### src/rtl/pipe_pkg.sv
// Shared types and constants for the pipeline hazard/stall controller.
package pipe_pkg;

  typedef enum logic [1:0] {
    RUN      = 2'd0,
    LU_STALL = 2'd1,
    MD_WAIT  = 2'd2,
    MEM_WAIT = 2'd3
  } ctrl_state_e;

  localparam logic [31:0] NOP_INSTR  = 32'h00000013;
  localparam logic [5:0]  MD_TIMEOUT = 6'd63;

  // Counter increment that sticks at all-ones instead of wrapping.
  function automatic logic [31:0] satInc32(input logic [31:0] v);
    return (v == 32'hFFFFFFFF) ? v : v + 32'd1;
  endfunction

endpackage

### src/rtl/hazard_detect.sv
// Combinational load-use hazard check between the ID instruction and a load in EX.
module hazard_detect (
  input  logic       ex_mem_read_i,
  input  logic [4:0] ex_rd_i,
  input  logic [4:0] id_rs1_i,
  input  logic [4:0] id_rs2_i,
  input  logic       id_use_rs1_i,
  input  logic       id_use_rs2_i,
  output logic       load_use_o
);

  // x0 is hardwired to zero, so a load into it can never create a hazard.
  assign load_use_o = ex_mem_read_i && (ex_rd_i != 5'd0) &&
                      ((id_use_rs1_i && (id_rs1_i == ex_rd_i)) ||
                       (id_use_rs2_i && (id_rs2_i == ex_rd_i)));

endmodule

### src/rtl/pipeline_ctrl.sv
// Pipeline control FSM: load-use stalls, redirects, mul/div waits and memory freezes.
module pipeline_ctrl
  import pipe_pkg::*;
(
  input  logic        clk,
  input  logic        reset,
  input  logic [4:0]  id_rs1,
  input  logic [4:0]  id_rs2,
  input  logic        id_use_rs1,
  input  logic        id_use_rs2,
  input  logic [4:0]  ex_rd,
  input  logic        ex_mem_read,
  input  logic        ex_redirect,
  input  logic        ex_md_start,
  input  logic        md_done,
  input  logic        mem_busy,
  output logic        pc_write,
  output logic        if_id_stall,
  output logic        if_id_flush,
  output logic        id_ex_bubble,
  output logic        ex_hold,
  output logic        md_timeout,
  output logic [31:0] stall_cnt
);

  ctrl_state_e state_q, state_d;
  ctrl_state_e retState_q, retState_d;
  logic [5:0]  waitCnt_q, waitCnt_d;
  logic        mdTimeout_q, mdTimeout_d;
  logic [31:0] stallCnt_q;
  logic        loadUse;

  hazard_detect uHazard (
    .ex_mem_read_i (ex_mem_read),
    .ex_rd_i       (ex_rd),
    .id_rs1_i      (id_rs1),
    .id_rs2_i      (id_rs2),
    .id_use_rs1_i  (id_use_rs1),
    .id_use_rs2_i  (id_use_rs2),
    .load_use_o    (loadUse)
  );

  always_comb begin
    state_d      = state_q;
    retState_d   = retState_q;
    waitCnt_d    = waitCnt_q;
    mdTimeout_d  = 1'b0;
    pc_write     = 1'b1;
    if_id_stall  = 1'b0;
    if_id_flush  = 1'b0;
    id_ex_bubble = 1'b0;
    ex_hold      = 1'b0;

    case (state_q)
      RUN: begin
        if (mem_busy) begin
          pc_write   = 1'b0;
          ex_hold    = 1'b1;
          state_d    = MEM_WAIT;
          retState_d = RUN;
        end else if (ex_redirect) begin
          if_id_flush  = 1'b1;
          id_ex_bubble = 1'b1;
        end else if (ex_md_start) begin
          pc_write  = 1'b0;
          state_d   = MD_WAIT;
          waitCnt_d = 6'd0;
        end else if (loadUse) begin
          pc_write     = 1'b0;
          id_ex_bubble = 1'b1;
          state_d      = LU_STALL;
        end
      end
      LU_STALL: begin
        if (mem_busy) begin
          pc_write   = 1'b0;
          ex_hold    = 1'b1;
          state_d    = MEM_WAIT;
          retState_d = LU_STALL;
        end else begin
          state_d = RUN;
        end
      end
      MD_WAIT: begin
        pc_write = 1'b0;
        ex_hold  = 1'b1;
        // A memory freeze parks the wait with its count intact; md_done beats the limit.
        if (mem_busy) begin
          state_d    = MEM_WAIT;
          retState_d = MD_WAIT;
        end else if (md_done) begin
          state_d = RUN;
        end else if (waitCnt_q == MD_TIMEOUT) begin
          state_d     = RUN;
          mdTimeout_d = 1'b1;
        end else begin
          waitCnt_d = waitCnt_q + 6'd1;
        end
      end
      MEM_WAIT: begin
        pc_write = 1'b0;
        ex_hold  = 1'b1;
        if (!mem_busy) begin
          state_d = retState_q;
        end
      end
      default: begin
        state_d = RUN;
      end
    endcase

    if (reset) begin
      pc_write     = 1'b0;
      if_id_stall  = 1'b0;
      if_id_flush  = 1'b1;
      id_ex_bubble = 1'b1;
      ex_hold      = 1'b0;
    end
  end

  always_ff @(posedge clk) begin
    if (reset) begin
      state_q     <= RUN;
      retState_q  <= RUN;
      waitCnt_q   <= 6'd0;
      mdTimeout_q <= 1'b0;
      stallCnt_q  <= 32'd0;
    end else begin
      state_q     <= state_d;
      retState_q  <= retState_d;
      waitCnt_q   <= waitCnt_d;
      mdTimeout_q <= mdTimeout_d;
      stallCnt_q  <= pc_write ? stallCnt_q : satInc32(stallCnt_q);
    end
  end

  assign md_timeout = mdTimeout_q;
  assign stall_cnt  = stallCnt_q;

endmodule

### config.mk
export PLATFORM = ihp-sg13g2
export DESIGN_NAME = pipeline_ctrl
export DESIGN_NICKNAME = d
export VERILOG_FILES = /design/src/rtl/pipe_pkg.sv /design/src/rtl/hazard_detect.sv /design/src/rtl/pipeline_ctrl.sv
export SDC_FILE = /design/constraint.sdc
export NUM_CORES = 1
export LEC_CHECK = 0
export CAP_MARGIN = 5
export CORE_ASPECT_RATIO = 1.2
export CORE_MARGIN = 20
export CORE_UTILIZATION = 53
export DETAILED_ROUTE_END_ITERATION = 16
export DONT_BUFFER_PORTS = 1
export PLACE_DENSITY = 0.75
export RECOVER_POWER = 50
export SYNTH_ARGS = -nofsm -noshare
export SYNTH_HDL_FRONTEND = slang
export SYNTH_SLANG_ARGS = --single-unit
export TNS_END_PERCENT = 1
### constraint.sdc
create_clock -name clk -period 1.7 [get_ports clk]
set_input_delay 0.255 -clock clk [delete_from_list [all_inputs] [get_ports clk]]
set_output_delay 0.255 -clock clk [all_outputs]
set_load 0.1 [all_outputs]
==> results of run 1 <==
-- routing by layer --
metal,up-vias,wire length [um]
Metal1,1315,-
Metal2,1015,4820
Metal3,54,3690
Metal4,0,354
Metal5,-,0
-- layout by cell type (no fill, tap or decap), drive strengths merged, types with 8 or more instances in the layout --
cell type / count
nor4: 15
nor2: 29
dfrbpq: 43
xor2: 8
a21o: 25
nor2b: 13
a21oi: 32
tiehi: 43
inv: 37
buf: 67
o21ai: 9
nand4: 8
nor3: 19
nand3: 32
-- through the flow --
step	hold WS, ns	area, um^2	setup slack (ns)	total power, mW	setup TNS (ns)
4_1_cts	0.0842	5560	0.0861	2.03	0
3_5_place_dp	0.308	5390	0.101	1.58	0
3_3_place_gp	0.302	5390	0.129	1.58	0
5_1_grt	0.0799	5560	0.00412	2.08	0
2_1_floorplan	0.286	5110	-0.0170	1.55	-0.0170
6_report	0.0847	5560	0.106	2.01	0
-- power by group through the flow --
stage,clock network [mW],registers (mW),logic [mW]
6_report,0.448,1.39,0.173
5_1_grt,0.505,1.39,0.188
4_1_cts,0.471,1.39,0.171
3_5_place_dp,0,1.41,0.171
3_3_place_gp,0,1.41,0.167
2_1_floorplan,0,1.43,0.123
-- worst reg2reg max path, stage delays in order, from the launching register on --
cell      delay, ns
dfrbpq_2       0.19
nand4_1        0.20
or4_1          0.30
nor4_2         0.25
buf_1          0.21
nor2_1         0.09
nand3_1        0.07
mux2_1         0.18
-- worst paths after layout --
check / to / start / cells past startpoint
worst max-delay path: stall_cnt[9] / stall_cnt[11] / 7
worst max register to register: stall_cnt[9] / stall_cnt[11] / 7
worst min-delay path: stall_cnt[4] / reset / 1
worst min register to register: waitCnt_q[5] / waitCnt_q[5] / 2
-- kinds of logic after synthesis --
| logic type | after synthesis | share of synthesized area (%) |
|---|---|---|
| flops | 43 | 44.1 |
| xor+xnor | 10 | 3.04 |
| mux | 5 | 1.90 |
| compound gates | 73 | 16.1 |
| other cells | 2 | 0.304 |
| buf+inv | 51 | 6.77 |
| simple gates | 142 | 27.7 |
-- sequential cells by signal, indices dropped and copies added (netlist names) --
signal,count
retState_q,2
state_q,2
md_timeout,1
waitCnt_q,6
stall_cnt,32
-- final cells by class --
| type | instances | area share [%] |
|---|---|---|
| Timing Repair Buffer | 56 | 7.67 |
| Clock inverter | 5 | 0.490 |
| Multi-Input combinational cell | 230 | 41.9 |
| Tie cell | 44 | 5.74 |
| Sequential cell | 43 | 38.4 |
| Inverter | 32 | 3.13 |
| Clock buffer | 11 | 2.61 |
==> out/qor.yml, run 1 <==
outcome:
  status: "finished, final reports clean"
clock_network:
  clk-insertion-delay-late_ns: 0.22
  cts-htree-levels: 3
  clk_path_buf_depth: 2
  holdBufCountCts: 0
  cts_inserted_buffers: 9
  cts_resized: 0
  cts_root_buf: "buf_4"
  clkTransAtPathRegs_ns: 0.05
  post-cts-setup-buffer-count: 0
  cts_tree: "built"
  clock-sinks: 43
floorplanning:
  core_mm2: 0.00849
  die_y_um: 144
  ios: 62
  nWellTaps: 0
  die_x_um: 127
  start_util_pct: 56.2
  rows: 26
  die_area_mm2: 0.0182
critical_path:
  crit_chain: "nand4_1 > or4_1 > nor4_2 > buf_1 > nor2_1 > nand3_1 > mux2_1"
  critPathBufInv: 1
  crit_arrival_ns: 1.71
  cp-end-kind: "flip-flop"
  rrSetupSlack_ns: 0.11
  crit_fanout: 8
  crit_path_top_delay_cell: "or4_1"
  cpPeakStageDelay_ns: 0.30
  cp.required_ns: 1.81
  critPathTopFamily: "simple AND/OR/NAND/NOR gates"
  start_kind: "flip-flop"
  critPathKind: "flip-flop to flip-flop"
logic_synthesis:
  yosysMostFrequentCell: "dfrbpq_1"
  syn_area_per_cell_um2: 14.6
  synth-warning-count: 1
  ys_seq_area_share_pct: 44.1
  synth_top_cell_area_share_pct: 44.1
  ys_seq_elements: 43
  syn_area_mm2: 0.00477
  synth.distinct_cells: 30
  synthTopCellsByArea: "dfrbpq_1 44%, a21o_1 6.7%, a21oi_1 6.1%, nand3_1 6.1%, nor2_1 4.4%"
  syn_inst: 326
  synthTopCellsByCount: "43 x dfrbpq_1, 32 x a21oi_1, 32 x inv_1, 32 x nand3_1, 29 x nor2_1"
  synth-main-ff-cell: "dfrbpq_1"
  yosys.area.top_type: "dfrbpq_1"
layout:
  instances_no_fill: 421
  drive_above_1_share_pct: 7.84
  register_area_mm2: 0.00214
  area_delta_synth_final_pct: 16.5
  fill_cells: 458
  antennaDiodeCount: 0
  nets: 440
  fin_util_pct: 65.5
  multi_input_area_mm2: 0.00233
sta:
  drv_fanout: 0
  rsz0062_at_grt: "false"
  drv_slew: 0
  hold_viol: 0
  finClkSkew_ns: 0.00559
  relSlewSlack_pct: 79.9
  setup_viol: 0
  min_period_ns: 1.59
  timing.fmax_mhz: 627
  finalCritPeriodShare_pct: 93.8
  worst_pin_slew_ns: 0.505
route:
  avgViaCountPerCell: 5.66
  drc: 0
  drt_first_pass_iters: 4
  dr.first_iter.drc_count: 173
  num_vias: 2384
  drtAntennaViolNets: 0
  drt_wl_total_um: 8870
  avgRoutedWirePerCell_um: 21.1
global_route:
  gr-usage-metal2_pct: 18.5
  grtUsageTotal_pct: 6.82
  metal3_usage_pct: 9.82
  grt_pass1_vias: 2311
  antenna_found_initial: 0
  grt.metal4_usage_pct: 0.133
  busiest_layer: "Metal2"
  grt_pass1_wl_um: 14000
  grt.overflow.total: 0
  grt_start_max_net_pins: 52
power:
  p_seq_share_pct: 69.1
  p_int_mw: 1.65
  p_comb_share_pct: 8.6
  ir_drop_mv: 3.64
  switchingPower_mw: 0.360
  pwr-share-clk_pct: 22.3
  power.leakage_nw: 199
  power_density_mw_per_mm2: 362
  swShare_pct: 17.9
placement:
  hpwl_um: 7030
  post-place-cells: 405
  io_buffers: 0
  place.gp.congestion: 0.605
min_path:
  hp-class: "primary input to flip-flop"
run:
  max_cap_viol_count: 0
No activity file was read; power rests on OpenSTA's default activity.
==> run 2: changes to the inputs <==
Settings changed: PLACE_DENSITY 0.75 to 0.69.
==> run 2 against run 1 <==
Net effect:
- critical endpoint is now stall_cnt[21]
- global-route usage is 0.16 points higher
- sequential share of layout area is 0.92 points lower
- non-clock buffer count is 3 higher
- combinational power is 15% higher
- fmax is 0.16% higher
- setup slack better by 0.0026 ns
- wire length is 2.1% higher
- clock-buffer cell count is 2 lower
- via count is 0.42% higher
- die area stayed put
- first-iteration DRC count is 15% lower
- sequential cell count stayed put
==> out/qor.yml, run 2 (synthesized netlist as in run 1, its figures left out) <==
run:
  max_cap_viol_count: 0  # unchanged
critical_path:
  crit_chain: "nand4_1 > or4_1 > buf_1 > buf_1 > or4_1 > nor3_1 > nand3_1 > a21oi_1"
  rrSetupSlack_ns: 0.11  # about the same
  worstReg2RegStart: "stall_cnt[11]"
  cp.required_ns: 1.81  # about the same
  start_kind: "flip-flop"
  critPathBufInv: 2  # +1
  r2r_end: "stall_cnt[21]"
  crit_fanout: 5  # -3
  crit_path_top_delay_cell: "or4_1"
  cp.depth: 8  # +1
  crit_arrival_ns: 1.70  # about the same
  crit_start: "stall_cnt[11]"
  cp-end-kind: "flip-flop"
  critPathTopFamily: "simple AND/OR/NAND/NOR gates"
  critPathKind: "flip-flop to flip-flop"
  cpPeakStageDelay_ns: 0.30  # about the same
  reg2reg_depth: 8  # +1
  critPathCapture: "stall_cnt[21]"
layout:
  nets: 443  # +0.68%
  area_delta_synth_final_pct: 19.0
  stdcell_area_mm2: 0.00568  # +2.2%
  multi_input_area_mm2: 0.00233  # unchanged
  antennaDiodeCount: 0  # unchanged
  fill_cells: 465  # +1.5%
  layout_commonest_cell: "buf_1"
  register_area_mm2: 0.00213  # -0.25%
  drive_above_1_share_pct: 8.77  # +0.93 points
  layout_common_cells: "47 x buf_1, 43 x tiehi, 37 x inv_1"
  largest_register_ffs: 32  # unchanged
  instances_no_fill: 422  # +0.24%
route:
  dr.first_iter.drc_count: 147  # -15%
  avgRoutedWirePerCell_um: 21.5  # +1.8%
  drc: 0  # unchanged
  avgViaCountPerCell: 5.67  # +0.18%
  wl_metal3_um: 3550  # -4.0%
  drt_first_pass_iters: 4  # unchanged
  metal4_length_um: 148  # -58%
  num_vias: 2394  # +0.42%
  drt_wl_total_um: 9050  # +2.1%
  wl_metal2_um: 5360  # +11%
  drtAntennaViolNets: 0  # unchanged
clock_network:
  clk_path_buf_depth: 2  # unchanged
  clk-insertion-delay-late_ns: 0.23  # about the same
  holdBufCountCts: 0  # unchanged
  cts_root_buf: "buf_4"
  cts_tree: "built"
  clock-sinks: 43  # unchanged
  cts-htree-levels: 3  # unchanged
  cts_inserted_buffers: 9  # unchanged
  clkTransAtPathRegs_ns: 0.04  # about the same
sta:
  min_period_ns: 1.59  # -0.00261 ns
  rsz0062_at_grt: "true"
  drv_fanout: 0  # unchanged
  setup_viol: 0  # unchanged
  drv_slew: 0  # unchanged
  worst_pin_slew_ns: 0.492  # -0.0125 ns
  hold_viol: 0  # unchanged
  finalCritPeriodShare_pct: 93.6  # -0.15 points
  timing.fmax_mhz: 628  # +0.16%
  relSlewSlack_pct: 80.4  # +0.50 points
  whs_ns: 0.0833  # -0.00149 ns
  setup_ws_ns: 0.108  # +0.00261 ns
  finClkSkew_ns: 0.00277  # -0.00282 ns
global_route:
  grt_start_max_net_pins: 52  # unchanged
  grt.overflow.total: 0  # unchanged
  grt_pass1_wl_um: 14300  # +2.1%
  grt_pass1_vias: 2333  # +0.95%
  grtUsageTotal_pct: 6.98  # +0.16 points
  antenna_found_initial: 0  # unchanged
placement:
  post-place-cells: 407  # +0.49%
  place.gp.congestion: 0.532  # -12%
  hpwl_um: 7100  # +1.0%
  dp_slack_ns: 0.119  # +0.0183 ns
  place_area_mm2: 0.00551  # +2.3%
  io_buffers: 0  # unchanged
floorplanning:
  core_mm2: 0.00849  # unchanged
  ios: 62  # unchanged
  rows: 26  # unchanged
  die_x_um: 127  # unchanged
  start_util_pct: 56.2  # unchanged
  nWellTaps: 0  # unchanged
  die_area_mm2: 0.0182  # unchanged
  die_y_um: 144  # unchanged
power:
  ir_drop_mv: 4.50  # +24%
  power_mw: 2.02  # +0.65%
  power.leakage_nw: 192  # -3.2%
  power_density_mw_per_mm2: 356  # -1.5%
min_path:
  hp-class: "primary input to flip-flop"
  hold_depth: 1  # unchanged
outcome:
  status: "finished, final reports clean"
-- run 2: cell count changes in the layout (fill, tap and decap cells not counted) --
cell / change
buf_1: -6
buf_2: -1
buf_4: +1
buf_8: +7
dfrbpq_1: +3
dfrbpq_2: -3
-- run 2: where the power goes --
part / internal, mW / total, mW / switching (mW)
Sequential: 1.38 / 1.39 / 0.00521
Clock: 0.203 / 0.436 / 0.233
Combinational: 0.0716 / 0.199 / 0.127
Total: 1.66 / 2.02 / 0.365
-- run 2: per-layer routing --
metal	track usage [%]	part of all wire, %	vias up
Metal1	-	-	1318
Metal2	19.5	59	1033
Metal3	9.78	39	43
Metal4	0	1.6	0
Metal5	0	0	-
-- run 2: timing repair --
action                     in CTS  in global routing
setup endpoints to repair       0                 19
resized for setup               0                  1
setup buffers                   0                  1
hold endpoints to repair        0                  0
-- run 2: how the worst min path moves through the flow --
| stage | startpoint | end | slack, ns |
|---|---|---|---|
| 5_1_grt | mem_busy | md_timeout | 0.06 |
| 3_3_place_gp | retState_q[0] | retState_q[0] | 0.30 |
| 2_1_floorplan | retState_q[0] | retState_q[0] | 0.29 |
| 6_report | reset | stall_cnt[3] | 0.08 |
| 4_1_cts | mem_busy | md_timeout | 0.08 |
| 3_5_place_dp | waitCnt_q[5] | waitCnt_q[5] | 0.31 |
-- run 2: through the flow --
stage	utilization [%]	TNS (ns)
2_1_floorplan	-	-0.0170
3_3_place_gp	64.9	0
3_5_place_dp	64.9	0
4_1_cts	66.8	0
5_1_grt	66.9	-0.0282
6_report	66.9	0
-- run 2: final cells by class --
cell class	instances	share of cell area (%)
inverter	32	3.07
sequential	43	37.5
clock inverter	5	0.479
multi-input combinational	230	41.0
timing repair buffer	59	10.0
tie	44	5.62
clock buffer	9	2.30
